==> config.mk <==
export PLATFORM = asap7
export DESIGN_NAME = switch_output_port_flat
export DESIGN_NICKNAME = d
export VERILOG_FILES = /design/src/rtl/switch_output_port_if.sv /design/src/rtl/switch_output_port.sv /design/src/flat_wrapper.sv
export SDC_FILE = /design/constraint.sdc
export NUM_CORES = 1
export LEC_CHECK = 0
export ABC_CLOCK_PERIOD_IN_PS = 310
export CAP_MARGIN = 20
export CELL_PAD_IN_SITES_DETAIL_PLACEMENT = 0
export CELL_PAD_IN_SITES_GLOBAL_PLACEMENT = 1
export CORE_ASPECT_RATIO = 1.5
export CORE_MARGIN = 1
export CORE_UTILIZATION = 48
export CORNER = TC
export DETAILED_ROUTE_END_ITERATION = 16
export DONT_BUFFER_PORTS = 1
export GPL_TIMING_DRIVEN = 0
export HOLD_SLACK_MARGIN = 6.0
export PLACE_DENSITY = 0.94
export SYNTH_ARGS = -nofsm -noshare
export SYNTH_HDL_FRONTEND = slang
export SYNTH_SLANG_ARGS = --single-unit
==> constraint.sdc <==
# times in ps, capacitances in fF
create_clock -name clk -period 310 [get_ports clk]
set_input_delay 15.5 -clock clk [delete_from_list [all_inputs] [get_ports clk]]
set_output_delay 15.5 -clock clk [all_outputs]
set_load 1 [all_outputs]
==> src/rtl/switch_output_port_if.sv <==
// Flit bus between the input side / arbiter and the output port stage.
//   i_gnt       one-hot grant from the arbiter (registered upstream)
//   i_valid     per-input flit valid
//   i_data      per-input flit data, input k at [k*DATA_W +: DATA_W]
//   i_last      per-input tail marker
//   o_ready     per-input accept (only the owner bit can be set)
//   o_valid     registered output flit valid
//   o_data      registered output flit data
//   o_last      registered output tail marker
//   i_out_ready downstream accept
// master: the side that drives flits and accepts output (testbench / fabric).
// slave:  the output port itself.
interface switch_output_port_if #(
  parameter int N_PORTS = 4,
  parameter int DATA_W  = 32
);
  logic [N_PORTS-1:0]        i_gnt;
  logic [N_PORTS-1:0]        i_valid;
  logic [N_PORTS*DATA_W-1:0] i_data;
  logic [N_PORTS-1:0]        i_last;
  logic [N_PORTS-1:0]        o_ready;
  logic                      o_valid;
  logic [DATA_W-1:0]         o_data;
  logic                      o_last;
  logic                      i_out_ready;

  modport master (
    output i_gnt, i_valid, i_data, i_last, i_out_ready,
    input  o_ready, o_valid, o_data, o_last
  );
  modport slave (
    input  i_gnt, i_valid, i_data, i_last, i_out_ready,
    output o_ready, o_valid, o_data, o_last
  );
endinterface

==> src/rtl/switch_output_port.sv <==
// Output-port stage behind the fixed-priority arbiter. Locks to the granted
// input for a whole packet and forwards its flits through a one-entry
// registered output stage.
//   clk, reset_n   clock / async active-low reset
//   bus            flit bus (grant, per-input valid/data/last/ready, output stage)
//   i_err_clr      clears sticky error flags
//   o_busy         locked to an owner
//   o_owner        one-hot owner, 0 when idle
//   o_release      one-cycle pulse after the lock drops
//   o_pkt_cnt      packets delivered downstream (wraps)
//   o_err_multi    sticky: multi-hot grant seen while idle
//   o_err_len      sticky: packet truncated by the length watchdog
module switch_output_port #(
  parameter int N_PORTS       = 4,
  parameter int DATA_W        = 32,
  parameter int MAX_PKT_FLITS = 16
) (
  input  logic                 clk,
  input  logic                 reset_n,
  switch_output_port_if.slave  bus,
  input  logic                 i_err_clr,
  output logic                 o_busy,
  output logic [N_PORTS-1:0]   o_owner,
  output logic                 o_release,
  output logic [15:0]          o_pkt_cnt,
  output logic                 o_err_multi,
  output logic                 o_err_len
);
  localparam int CNT_W = $clog2(MAX_PKT_FLITS + 1);

  typedef enum logic {IDLE, XFER} state_t;

  state_t                           r_state, w_state_d;
  logic [N_PORTS-1:0]               r_owner;
  logic [CNT_W-1:0]                 r_cnt;
  logic                             r_valid, r_last, r_release, r_err_multi, r_err_len;
  logic [DATA_W-1:0]                r_data;
  logic [15:0]                      r_pkt_cnt;

  logic [N_PORTS-1:0][DATA_W-1:0]   w_in_data;
  logic [DATA_W-1:0]                w_own_data;
  logic                             w_own_valid, w_own_last, w_can_load, w_acc, w_wd, w_pop;
  logic                             w_gnt_1hot, w_multi, w_lock, w_done;

  assign w_in_data   = bus.i_data;
  assign w_own_valid = |(bus.i_valid & r_owner);
  assign w_own_last  = |(bus.i_last & r_owner);

  // Owner is one-hot, so an AND-OR mux is enough.
  always_comb begin
    w_own_data = '0;
    for (int k = 0; k < N_PORTS; k++)
      w_own_data = w_own_data | (w_in_data[k] & {DATA_W{r_owner[k]}});
  end

  // Output register can take a flit when empty or being drained this cycle;
  // this also keeps a new owner's first flit behind a previous tail.
  assign w_can_load = !r_valid || bus.i_out_ready;
  assign w_acc      = (r_state == XFER) && w_own_valid && w_can_load;
  assign w_wd       = w_acc && !w_own_last && (r_cnt == CNT_W'(MAX_PKT_FLITS - 1));
  assign w_pop      = r_valid && bus.i_out_ready;

  assign w_gnt_1hot = (bus.i_gnt != '0) && ((bus.i_gnt & (bus.i_gnt - 1'b1)) == '0);
  assign w_multi    = (r_state == IDLE) && (bus.i_gnt != '0) && !w_gnt_1hot;

  for (genvar k = 0; k < N_PORTS; k++) begin : g_rdy
    assign bus.o_ready[k] = (r_state == XFER) && r_owner[k] && w_can_load;
  end

  always_comb begin
    w_state_d = r_state;
    w_lock    = 1'b0;
    w_done    = 1'b0;
    case (r_state)
      IDLE: if (w_gnt_1hot) begin
        w_state_d = XFER;
        w_lock    = 1'b1;
      end
      XFER: if (w_acc && (w_own_last || w_wd)) begin
        w_state_d = IDLE;
        w_done    = 1'b1;
      end
      default: w_state_d = IDLE;
    endcase
  end

  always_ff @(posedge clk or negedge reset_n) begin
    if (!reset_n) r_state <= IDLE;
    else          r_state <= w_state_d;
  end

  always_ff @(posedge clk or negedge reset_n) begin
    if (!reset_n) begin
      r_owner     <= '0;
      r_cnt       <= '0;
      r_valid     <= 1'b0;
      r_data      <= '0;
      r_last      <= 1'b0;
      r_release   <= 1'b0;
      r_pkt_cnt   <= '0;
      r_err_multi <= 1'b0;
      r_err_len   <= 1'b0;
    end else begin
      r_release <= w_done;
      if (w_lock) begin
        r_owner <= bus.i_gnt;
        r_cnt   <= '0;
      end else if (w_acc) begin
        r_cnt   <= r_cnt + 1'b1;
      end
      if (w_acc) begin
        r_valid <= 1'b1;
        r_data  <= w_own_data;
        r_last  <= w_own_last || w_wd;
      end else if (w_pop) begin
        r_valid <= 1'b0;
      end
      if (w_pop && r_last) r_pkt_cnt <= r_pkt_cnt + 1'b1;
      // Set has priority over clear.
      if (w_multi)        r_err_multi <= 1'b1;
      else if (i_err_clr) r_err_multi <= 1'b0;
      if (w_wd)           r_err_len   <= 1'b1;
      else if (i_err_clr) r_err_len   <= 1'b0;
    end
  end

  assign bus.o_valid = r_valid;
  assign bus.o_data  = r_data;
  assign bus.o_last  = r_last;
  assign o_busy      = (r_state == XFER);
  assign o_owner     = (r_state == XFER) ? r_owner : '0;
  assign o_release   = r_release;
  assign o_pkt_cnt   = r_pkt_cnt;
  assign o_err_multi = r_err_multi;
  assign o_err_len   = r_err_len;
endmodule

==> src/flat_wrapper.sv <==
// flat-port wrapper written by rule: the top's interface ports become plain ports
module switch_output_port_flat 
#(
  parameter int N_PORTS       = 4,
  parameter int DATA_W        = 32,
  parameter int MAX_PKT_FLITS = 16
)
  (clk, reset_n, i_err_clr, o_busy, o_owner, o_release, o_pkt_cnt, o_err_multi, o_err_len, bus_i_gnt, bus_i_valid, bus_i_data, bus_i_last, bus_i_out_ready, bus_o_ready, bus_o_valid, bus_o_data, bus_o_last);
  switch_output_port_if #(.N_PORTS(N_PORTS), .DATA_W(DATA_W)) bus_i ();
  input  logic clk;
  input  logic reset_n;
  input  logic i_err_clr;
  output logic o_busy;
  output logic [N_PORTS-1:0] o_owner;
  output logic o_release;
  output logic [15:0] o_pkt_cnt;
  output logic o_err_multi;
  output logic o_err_len;
  input wire logic [$bits(bus_i.i_gnt)-1:0] bus_i_gnt;
  input wire logic [$bits(bus_i.i_valid)-1:0] bus_i_valid;
  input wire logic [$bits(bus_i.i_data)-1:0] bus_i_data;
  input wire logic [$bits(bus_i.i_last)-1:0] bus_i_last;
  input wire logic [$bits(bus_i.i_out_ready)-1:0] bus_i_out_ready;
  output wire logic [$bits(bus_i.o_ready)-1:0] bus_o_ready;
  output wire logic [$bits(bus_i.o_valid)-1:0] bus_o_valid;
  output wire logic [$bits(bus_i.o_data)-1:0] bus_o_data;
  output wire logic [$bits(bus_i.o_last)-1:0] bus_o_last;
  assign bus_i.i_gnt = bus_i_gnt;
  assign bus_i.i_valid = bus_i_valid;
  assign bus_i.i_data = bus_i_data;
  assign bus_i.i_last = bus_i_last;
  assign bus_i.i_out_ready = bus_i_out_ready;
  assign bus_o_ready = bus_i.o_ready;
  assign bus_o_valid = bus_i.o_valid;
  assign bus_o_data = bus_i.o_data;
  assign bus_o_last = bus_i.o_last;
  switch_output_port #(.N_PORTS(N_PORTS), .DATA_W(DATA_W), .MAX_PKT_FLITS(MAX_PKT_FLITS)) u_core (.clk(clk), .reset_n(reset_n), .bus(bus_i), .i_err_clr(i_err_clr), .o_busy(o_busy), .o_owner(o_owner), .o_release(o_release), .o_pkt_cnt(o_pkt_cnt), .o_err_multi(o_err_multi), .o_err_len(o_err_len));
endmodule
-- Word level (Yosys, flattened, before mapping)
Cells that the tools add are included.
- flip-flop bits (word level): 63
- output and inout port bits: 62
- input bits: 144
- logic and storage cells: 70
- $add $sub $neg: 3
- equal/unequal tests: 1
- reduce and logical (&&, ||, !) cells: 31
- multiplexer cells: 14
- bitwise operators: 11
- operators by type and width (cell ; count):
    AND 32 bit ; 4
    bitwise OR 32 bit ; 3
    logical AND 1 bit ; 18
    adder 16 x 1 -> 16 bit (second input constant) ; 1
    AND 4 bit ; 3
    two-way mux 1 bit ; 10
    two-way mux 5 bit ; 2
    nonzero test 2 bit ; 4
    OR reduction 4 bit ; 2
    adder 5 x 1 -> 5 bit (second input constant) ; 1
    equality test 5 x 4 -> 1 bit (second input constant) ; 1
    logical NOT 4 bit ; 1
    two-way mux 4 bit ; 1
    nonzero test 4 bit ; 1
    subtractor 4 x 1 -> 4 bit (second input constant) ; 1
    logical NOT 1 bit ; 3
    logical OR 1 bit ; 2
    one-hot mux 1 bit (2 select lines) ; 1
    NOT 1 bit ; 1

-- Depth between registers and ports, before layout
Gate-level depths: netlist (run 1).
- word-level depth: 10
- mapped depth: 7
- mapped depth without buffers: 5

-- Worst setup path before layout (run 1)
OpenSTA, ideal clock, no wires.
- path kind: reg2reg
- start point: register u_core.r_pkt_cnt[2] (netlist: u_core.o_pkt_cnt[2])
- end point: register u_core.r_pkt_cnt[15] (netlist: u_core.o_pkt_cnt[15])
- library setup time: 24.6 ps
- cell stages (with the launch flop): 7
- clock period less this slack: 297.4 ps
- data arrival time: 272.8 ps
- slack: 12.6 ps
- required time: 285.4 ps
- buffers on the path: 1
- path through: DFFASRHQNx1 OR2x2 OR5x1 BUFx3 OR5x1 OR4x1 XNOR2x1
- longest elaborated chain between the ends: 1
- ends and longest elaborated chain (item ; RTL line ; source):
    start: declaration ; switch_output_port.sv:38 ; logic [15:0] r_pkt_cnt;
    start signal: assignment ; switch_output_port.sv:118 ; if (w_pop && r_last) r_pkt_cnt <= r_pkt_cnt + 1'b1;
    adder 16 x 1 -> 16 bit ; switch_output_port.sv:118 ;
Every way passes these cells.
A chain may end at the register's enable or synchronous reset.

-- Worst setup path in the final report (run 1)
- start point: register u_core.r_pkt_cnt[2] (netlist: u_core.o_pkt_cnt[2])
- end point: register u_core.r_pkt_cnt[12] (netlist: u_core.o_pkt_cnt[12])
The elaborated chain is that of the path after synthesis.

==> results by group, run 1 <==
Run status
  • Status: finished, final reports clean

Worst setup path
  • Reg2reg start: u_core.o_pkt_cnt[2]
  • Worst r2r dst: u_core.o_pkt_cnt[12]
  • CP startpoint: u_core.o_pkt_cnt[2]
  • Register-to-register setup slack: about 3 ps
  • R2R depth: 6
  • Crit path capture type: register
  • Worst Path Max Fanout: 8
  • CP required: 355 ps
  • Startpoint types: register
  • Setup CP Type: register to register
  • Crit path arrival time: ~350 ps
  • CP endpoint: u_core.o_pkt_cnt[12]

Timing
  • Slew HR: between 60% and 70%
  • Final period util: between 90% and 100%
  • RSZ-0062 raised after global routing: true
  • Hold Vio Cnt, Final: 0
  • Clock skew: ~4.7 ps
  • FMAX: 3260 MHz
  • Min Hold Slack: just under 9 ps
  • Final setup fails: 0
  • Max-slew violations: 0
  • Min Tclk post-route: 307 ps
  • Worst slew pin tran: 103 ps

Placed design
  • RePlAce Congestion: between 0.5 and 0.6
  • DP Wirelength: roughly 1200 um
  • Number of port buffers: 0

Power and ir drop
  • Leakage: ~61 nW
  • Pwr per Cell Area: 5070 nW/um^2
  • Peak VDD IR: 2000 uV
  • Power Total: approximately 360 uW

Drt
  • Drt wl/cell: between 2 and 2.5 um
  • M4 Wirelength: between 200 and 250 um
  • TritonRoute pass-1 iters: 4
  • Detailed Route Iter0 Violations: roughly 150
  • M2 WL: roughly 460 um
  • M3 WL post-DR: around 850 um
  • Via count: between 4000 and 5000
  • DRT antenna net count: 0
  • DRC: 0
  • DR vias/cell: ~6.9
  • Total Routed Length: about 1700 um

Finish
  • Share of layout cells above drive strength 1: roughly two fifths
  • Area grow syn2layout: 32.6%
  • Final nets: 726
  • Finished Core Util: 65.3%
  • Diodes inserted: 0

Yosys
  • Top FF cell, synth: DFFASRHQNx1
  • Cells after Synth: roughly 370
  • Avg Inst Size Synth: around 0.14 um^2
  • Netlist cell types: 26
  • Mapped Area: about 53 um^2
  • Largest area contributor in the netlist: DFFASRHQNx1
  • Most common library cells after synthesis: AO22x1, INVx1, DFFASRHQNx1
  • Async SR Flop Fraction: between 90% and 100%
  • Count leader, synth: AO22x1
  • Flops & latches, synth: 63
  • Synth area leaders: DFFASRHQNx1, AO22x1, OA21x2, OR3x1, INVx1
  • Seq/Total Area, Yosys: ~45%
  • Yosys top cell area share: between 40% and 50%
  • Warnings, synthesis: 1

GRT
  • Grt ovf: 0
  • Vias in the first global route: approximately 4600
  • Largest net degree at the start of global routing: 64
  • First-pass GRT wire length: ~2400 um
  • GRT Total Usage: approximately 13%

Die
  • # IOs: a little over 200
  • Row Count: 47
  • Die ar.: about 160 um^2
  • Initial Util: about half
  • Core area: around 110 um^2
  • Die X: 10.6 um
  • Die Span Y: approximately 15 um

Clock tree
  • Clk sink count: between 60 and 70
  • Clk buf depth: 2
  • TritonCTS clock tree: built
  • # H-tree levels: 3
  • Cts bufs inserted: 9
  • Worst-skew pair later-pin latency: about 62 ps
  • Root Buffer: BUFx4
  • Clk slew on worst S/H paths: around 24 ps

Min path
  • Worst Hold Class: input port to register

Run
  • Max-Cap Viols: 0
==> power by group <==
part | switching, mW | total, mW | internal [mW] | leakage [nW]
registers | 0.00272 | 0.154 | 0.151 | 9.76
logic | 0.0195 | 0.0355 | 0.0159 | 49.1
clock network | 0.0930 | 0.169 | 0.0759 | 1.88
==> cell usage in the layout (no fill, tap or decap) <==
cell type,netlist,layout
OR5x1,2,2
NAND2x1,2,2
AND2x2,5,5
AO21x1,4,4
OA31x2,1,1
OA21x2,37,37
BUFx3,1,6
INVx2,0,4
NOR2x1,15,15
DFFASRHQNx1,63,63
BUFx2,21,151
OR2x2,6,6
AOI22x1,2,2
OR4x1,5,5
AO221x1,1,1
INVx4,0,1
XNOR2x2,13,13
BUFx8,0,3
AOI21x1,2,2
BUFx4,0,9
MAJx2,1,1
BUFx6f,0,1
INVx1,65,61
OR3x1,43,43
XNOR2x1,2,2
TIEHIx1,1,63
INVx5,0,2
AND3x1,4,4
OA211x2,4,4
XOR2x2,1,1
INVx3,0,1
OAI21x1,5,5
AO22x1,67,67
==> registers in the layout, indices dropped and copies added (netlist names), 4 cells and up <==
register and cells:
u_core.o_pkt_cnt 16, u_core.r_owner 4, u_core.bus.o_data 32, u_core.r_cnt 5
==> worst max-delay path: stages, from the launching register on <==
cell,delay [ps]
DFFASRHQNx1,66
OR2x2,29
OR5x1,50
BUFx6f,23
OR5x1,57
OR3x1,34
XNOR2x2,29
==> area by class of cell <==
cell class              count  area, um^2
plain buffers              22        1.69
clock buffers              12        1.24
clock inverters             4       0.365
fillers                   537        37.6
inverters                  65        2.90
multi-input cells         222        24.9
flip-flops and latches     63        23.9
well taps                  94        2.74
tie cells                  63        2.76
repair buffers            136        10.2
==> stage by stage <==
stage,TNS (ps),std cells,worst slack (ps),area (um^2)
after detailed placement,-3.41,529,-3.41,58.7
after global placement,-1.11,529,-1.11,58.7
after CTS,0,658,6.60,68.8
after floorplan,0,435,12.6,56.0
final,0,681,2.96,70.7
after global routing,-7.19,681,-1.95,70.7
==> logic make-up (layout without fill, tap and decap cells) <==
family | Yosys count | count (layout) | synth area share [%]
AO/OA/AOI/OAI | 123 | 123 | 27.9
XOR/XNOR | 16 | 16 | 4.87
adder cells (fa/ha/maj) | 1 | 1 | 0.246
buffers and inverters | 87 | 239 | 8.37
flip-flops | 63 | 63 | 44.8
other | 1 | 63 | 0.0821
AND/OR/NAND/NOR | 82 | 82 | 13.7
==> per-layer routing <==
metal	share of wire [%]	GRT usage, %	vias to the layer above
M7	0	0	-
M6	0	0	0
M5	8.5	6.52	0
M4	14	5.09	138
M3	51	26.6	482
M2	27	22.8	2457
M1	-	-	1649
==> worst min-delay path by stage <==
stage | start | end | cells after the start
6_report | bus_i_last[0] | u_core.bus.o_last | 3
3_3_place_gp | reset_n | u_core.o_pkt_cnt[7] | 0
5_1_grt | bus_i_last[0] | u_core.bus.o_last | 3
4_1_cts | i_err_clr | u_core.o_err_len | 4
3_5_place_dp | reset_n | u_core.o_pkt_cnt[7] | 0
2_1_floorplan | reset_n | u_core.bus.o_data[0] | 0
==> timing repair <==
action,CTS,global route
endpoints found under the setup margin,2,25
setup buffers,2,3
pin swaps,0,1
hold buffers,111,20
endpoints found under the hold margin,107,11
(Power assumes the default switching activity.)
==> run 2, diff against run 1 <==
==> constraint.sdc (replaced) <==
# times in ps, capacitances in fF
create_clock -name clk -period 310 [get_ports clk]
set_input_delay 31 -clock clk [delete_from_list [all_inputs] [get_ports clk]]
set_output_delay 31 -clock clk [all_outputs]
set_load 1 [all_outputs]
==> results by group, run 2 (same netlist as run 1, synthesis figures left out) <==
Finish
  • # fillers: about 570
  • Area grow syn2layout: 16.9%
  • Max reg flops: 32
  • Diodes inserted: 0
  • Final nets: between 600 and 700
  • Most common cell after layout, fill and taps aside: AO22x1
  • Most frequent cells in the layout: AO22x1, INVx1, DFFASRHQNx1, TIEHIx1, OR3x1
  • Multi-input gate area: between 20 and 25 um^2
  • Post-Layout Cell Count: about 570
  • Finished Core Util: 57.5%
  • Share of layout cells above drive strength 1: about 27%
  • Total area of sequential cells: 23.9 um^2

Timing
  • Slew HR: between 70 and 80%
  • Setup TNS: 0 ps
  • Min Hold Slack: 8.02 ps
  • Final setup fails: 0
  • Max-slew violations: 0
  • Hold Vio Cnt, Final: 0
  • Min Tclk post-route: 304 ps
  • RSZ-0062 raised after global routing: false
  • Final period util: a little over nine tenths
  • FMAX: roughly 3300 MHz
  • Clock skew: 4.95 ps
  • Worst slew pin tran: 89.6 ps
  • Final Worst Setup Slack: just over 6 ps

Drt
  • Total Routed Length: roughly 1500 um
  • DR vias/cell: about 7.4
  • Via count: between 4000 and 5000
  • DRT antenna net count: 0
  • Drt wl/cell: between 2 and 3 um
  • Detailed Route Iter0 Violations: 173
  • TritonRoute pass-1 iters: 4
  • DRC: 0

GRT
  • First-pass GRT wire length: approximately 2200 um
  • GRT Total Usage: about 11%
  • Vias in the first global route: 4071
  • Largest net degree at the start of global routing: 64
  • Grt ovf: 0

Die
  • Row Count: 47
  • Die X: around 11 um
  • # IOs: roughly 210
  • Die Span Y: around 15 um
  • Die ar.: roughly 160 um^2
  • Initial Util: about 50%
  • Core area: 108 um^2

Clock tree
  • Cts bufs inserted: 9
  • Clk sink count: 63
  • # H-tree levels: 3
  • TritonCTS clock tree: built
  • Clk buf depth: 2
  • Root Buffer: BUFx4
  • Worst-skew pair later-pin latency: 63 ps
  • Clk slew on worst S/H paths: between 20 and 25 ps

Power and ir drop
  • Pwr per Cell Area: 5600 nW/um^2
  • Peak VDD IR: slightly below 2000 uV
  • Leakage: around 48 nW

Worst setup path
  • Startpoint types: register
  • Crit path arrival time: 350 ps
  • CP required: approximately 360 ps
  • Crit path capture type: register
  • Worst Path Max Fanout: 8
  • Setup CP Type: register to register

Min path
  • Worst Hold Class: input port to register

Placed design
  • DP Wirelength: between 1000 and 1500 um
  • RePlAce Congestion: between 0.5 and 0.6
  • Number of port buffers: 0
  • Pre-CTS setup slack: -3.41 ps
  • Placed insts: 529

Run status
  • Status: finished, final reports clean

Run
  • Max-Cap Viols: 0
[run 2: layout make-up]
cell class / count / share of cell area, %
Buffer: 22 / 2.69
Tap cell: 94 / 4.40
Timing Repair Buffer: 22 / 3.02
Multi-Input combinational cell: 222 / 39.9
Tie cell: 63 / 4.42
Sequential cell: 63 / 38.3
Clock inverter: 4 / 0.585
Clock buffer: 12 / 1.99
Inverter: 65 / 4.61
[run 2: metal layers]
layer	GRT usage [%]	up-vias	routed length [um]
M1	-	1422	-
M2	21.5	2171	432
M3	23.4	441	725
M4	5.04	145	225
M5	6.09	0	136
M6	0	0	0
M7	0	-	0
[run 2: worst paths after layout]
| path | start | to | slack (ps) | depth (start not counted) |
|---|---|---|---|---|
| max reg2reg | u_core.o_pkt_cnt[2] | u_core.o_pkt_cnt[12] | 6 | 6 |
| min reg2reg | u_core.o_err_len | u_core.o_err_len | 58 | 1 |
| min in group asynchronous | reset_n | u_core.o_pkt_cnt[7] | 26 | 4 |
| max in group asynchronous | reset_n | u_core.bus.o_data[25] | 248 | 4 |
| min | bus_i_gnt[2] | u_core.r_owner[2] | 8 | 3 |
| max | u_core.o_pkt_cnt[2] | u_core.o_pkt_cnt[12] | 6 | 6 |
[run 2: worst max-delay path, cell delays in order (launching register included)]
cell	delay, ps
DFFASRHQNx1	64
OR2x2	28
OR5x1	50
BUFx6f	23
OR5x1	57
OR3x1	34
XNOR2x2	29
[run 2: metrics by stage]
step                      power [mW]  instance area [um^2]
after floorplan                0.173                  56.0
after CTS                      0.349                  61.8
after global placement         0.174                  58.7
after detailed placement       0.175                  58.7
final                          0.349                  62.3
after global routing           0.358                  62.3
[run 2: where the power goes]
group / switching, mW / total [mW] / leakage (nW) / internal (mW)
clock: 0.0929 / 0.169 / 1.88 / 0.0758
sequential: 0.00268 / 0.154 / 9.76 / 0.151
combinational: 0.0171 / 0.0263 / 36.2 / 0.00916
total: 0.113 / 0.349 / 47.8 / 0.236
[run 2: timing repair]
action,4_1_cts,5_1_grt
hold buffers,15,2
endpoints found under the setup margin,2,3
pin swaps,0,1
setup buffers,2,3
endpoints found under the hold margin,71,2
==> run 3, diff against run 2 <==
--- a/config.mk
+++ b/config.mk
@@ -5,6 +5,7 @@
 export SDC_FILE = /design/constraint.sdc
 export NUM_CORES = 1
 export LEC_CHECK = 0
+export ABC_AREA = 1
 export ABC_CLOCK_PERIOD_IN_PS = 310
 export CAP_MARGIN = 20
 export CELL_PAD_IN_SITES_DETAIL_PLACEMENT = 0
==> results by group, run 3 <==
Run status
  • Status: finished, final reports clean

Clock tree
  • Cts hold-fix bufs: 19
  • Clk buf depth: 2
  • Setup bufs post-CTS: 0
  • Cts bufs inserted: 9
  • Root Buffer: BUFx4
  • TritonCTS clock tree: built
  • Clk slew on worst S/H paths: slightly above 20 ps
  • Worst-skew pair later-pin latency: between 60 and 70 ps
  • Clk sink count: between 60 and 70
  • # H-tree levels: 3

Power and ir drop
  • Pwr per Cell Area: between 20000 and 25000 nW/um^2
  • Seq pwr share: 30.5%
  • Int Power: roughly 910 uW
  • Clock network power share: around an eighth
  • Logic pwr share: between 50% and 60%
  • Leakage: 45.4 nW
  • Peak VDD IR: between 4000 and 5000 uV
  • Switch Pwr: about 550 uW
  • Switch share: between 30% and 40%

Placed design
  • Placed insts: a little over 600
  • DP Wirelength: 1140 um
  • Number of port buffers: 0
  • RePlAce Congestion: 0.563

GRT
  • First-pass GRT wire length: 2210 um
  • Largest net degree at the start of global routing: between 60 and 70
  • Vias in the first global route: around 4400
  • Grt ovf: 0
  • GRT Total Usage: approximately 10%

Finish
  • Total area of sequential cells: approximately 24 um^2
  • Final nets: about 690
  • Multi-input gate area: a little over 30 um^2
  • Post-Layout Cell Count: 653
  • Most common cell after layout, fill and taps aside: AND2x2
  • Share of layout cells above drive strength 1: a little under two fifths
  • Max reg flops: 32
  • # fillers: about 700
  • Most frequent cells in the layout: AND2x2, INVx1, DFFASRHQNx1, TIEHIx1, AO22x1
  • Area grow syn2layout: 15.2%
  • Diodes inserted: 0

Die
  • Die Span Y: 15.6 um
  • Initial Util: about half
  • Core area: 122 um^2
  • # IOs: 206
  • Die ar.: approximately 170 um^2
  • Die X: 11.1 um
  • Row Count: 50

Timing
  • Hold Vio Cnt, Final: 0
  • Worst slew pin tran: 124 ps
  • Max-slew violations: 0
  • Final period util: around 90%
  • FMAX: 3540 MHz
  • RSZ-0062 raised after global routing: false
  • Setup TNS: 0 ps
  • Slew HR: between 60% and 70%
  • Final setup fails: 0
  • Clock skew: 4.01 ps
  • Min Tclk post-route: roughly 280 ps

Min path
  • HP Start: bus_i_gnt[3]
  • Worst Hold Path Cells: 4
  • Worst Hold Class: input port to register
  • Hold endpoint: u_core.o_err_multi

Yosys
  • Area share of fa/ha/maj cells after synthesis: 0%
  • Largest area contributor in the netlist: DFFASRHQNx1
  • Flops & latches, synth: 63
  • Mapped Area: just under 60 um^2
  • Synth area leaders: DFFASRHQNx1, AND2x2, AO22x1, OR3x1, INVx1
  • Yosys top cell area share: around 40%
  • Compound-Gate Fraction of Synth Area: about 18%
  • Simple-Gate Fraction of Synth Area: approximately 30%
  • Netlist cell types: 28
  • Avg Inst Size Synth: ~0.13 um^2
  • Seq/Total Area, Yosys: between 40 and 50%
  • Top FF cell, synth: DFFASRHQNx1
  • Cells after Synth: 455
  • Most common library cells after synthesis: AND2x2, INVx1, DFFASRHQNx1
  • Count leader, synth: AND2x2
  • Async SR Flop Fraction: 100%
  • Warnings, synthesis: 1
  • XOR/XNOR share of the synthesized area: 3.23%
  • Largest family of logic cells by synthesized area: simple AND/OR/NAND/NOR gates

Drt
  • DRC: 0
  • DRT antenna net count: 0
  • TritonRoute pass-1 iters: 3
  • Via count: between 4000 and 5000
  • Total Routed Length: 1450 um
  • Detailed Route Iter0 Violations: between 100 and 150
  • Drt wl/cell: about 2.2 um
  • DR vias/cell: about 6.6

Worst setup path
  • Reg2reg start: u_core.r_owner[1]
  • CP required: 353 ps
  • Slowest CP cell: DFFASRHQNx1
  • Setup CP Type: register to register
  • Slowest stage delay, CP: between 70 and 80 ps
  • Crit path cell chain: INVx1 > AO22x1 > OAI21x1 > INVx2 > BUFx6f > BUFx3 > AO21x2
  • Crit path arrival time: about 330 ps
  • Startpoint types: register
  • R2R depth: 7
  • Worst r2r dst: u_core.bus.o_data[11]
  • Crit path capture type: register
  • Register-to-register setup slack: around 28 ps
  • Worst Path Max Fanout: 10
  • CP startpoint: u_core.r_owner[1]

Run
  • Max-Cap Viols: 0
[run 3: changes by cell type after synthesis, sizes merged, moves of 9 or more]
cell	delta
AND2	+99
AO21	+29
AO22	-32
NAND2	+16
NOR2	+10
OA21	-30
OR3	-9
XNOR2	-15
XOR2	+11
[run 3: cells by family (layout without fill, tap and decap cells)]
kind of cell | count (synthesis) | after routing
flops | 63 | 63
buf+inv | 91 | 127
simple gates | 195 | 195
compound gates | 93 | 93
xor+xnor | 12 | 12
other cells | 1 | 63
[run 3: area by class of cell]
class	count	area share [%]
inverter	69	4.54
tie	63	4.01
timing repair buffer	22	2.63
multi-input combinational	300	44.0
clock inverter	2	0.255
buffer	22	3.33
tap	100	4.25
clock buffer	12	2.14
sequential	63	34.8
[run 3: worst max path at each step]
stage / end / slack (ps) / depth (start not counted)
2_1_floorplan: u_core.bus.o_data[20] / 64 / 7
3_3_place_gp: u_core.bus.o_data[19] / 34 / 7
3_5_place_dp: u_core.bus.o_data[16] / 33 / 7
4_1_cts: bus_o_ready[1] / 26 / 3
5_1_grt: u_core.bus.o_data[19] / 16 / 7
6_report: u_core.bus.o_data[11] / 28 / 7
[run 3: through the flow]
stage | hold slack [ps] | cell area, um^2 | power (mW) | setup slack (ps) | util [%]
3_5_place_dp | 11.6 | 65.2 | 1.26 | 33.4 | 53.6
6_report | 9.68 | 68.7 | 1.45 | 27.5 | 56.4
3_3_place_gp | 11.7 | 65.2 | 1.25 | 34.5 | 53.6
4_1_cts | 6.26 | 68.4 | 1.46 | 26.1 | 56.2
5_1_grt | 6.25 | 68.7 | 1.51 | 15.9 | 56.4
2_1_floorplan | 9.84 | 62.3 | 1.16 | 64.0 | -
[run 3: power by group through the flow]
stage          sequential [mW]  combinational [mW]  clock (mW)
5_1_grt                  0.450               0.876       0.185
3_3_place_gp             0.450               0.803           0
6_report                 0.443               0.835       0.174
3_5_place_dp             0.451               0.812           0
2_1_floorplan            0.444               0.715           0
4_1_cts                  0.444               0.837       0.176
[run 3: metal layers]
| layer | routed length (um) | part of all wire, % | vias up | track usage [%] |
|---|---|---|---|---|
| M1 | - | - | 1579 | - |
| M2 | 464 | 32 | 2246 | 20.4 |
| M3 | 687 | 47 | 340 | 20.4 |
| M4 | 192 | 13 | 122 | 4.73 |
| M5 | 107 | 7.4 | 0 | 4.80 |
| M6 | 0 | 0 | 0 | 0 |
| M7 | 0 | 0 | - | 0 |
[run 3: worst max-delay path, delay by kind of cell (launching register included)]
kind | cells | cell delay, ps
AO/OA/AOI/OAI | 3 | 77
buffers and inverters | 4 | 109
flip-flops | 1 | 74
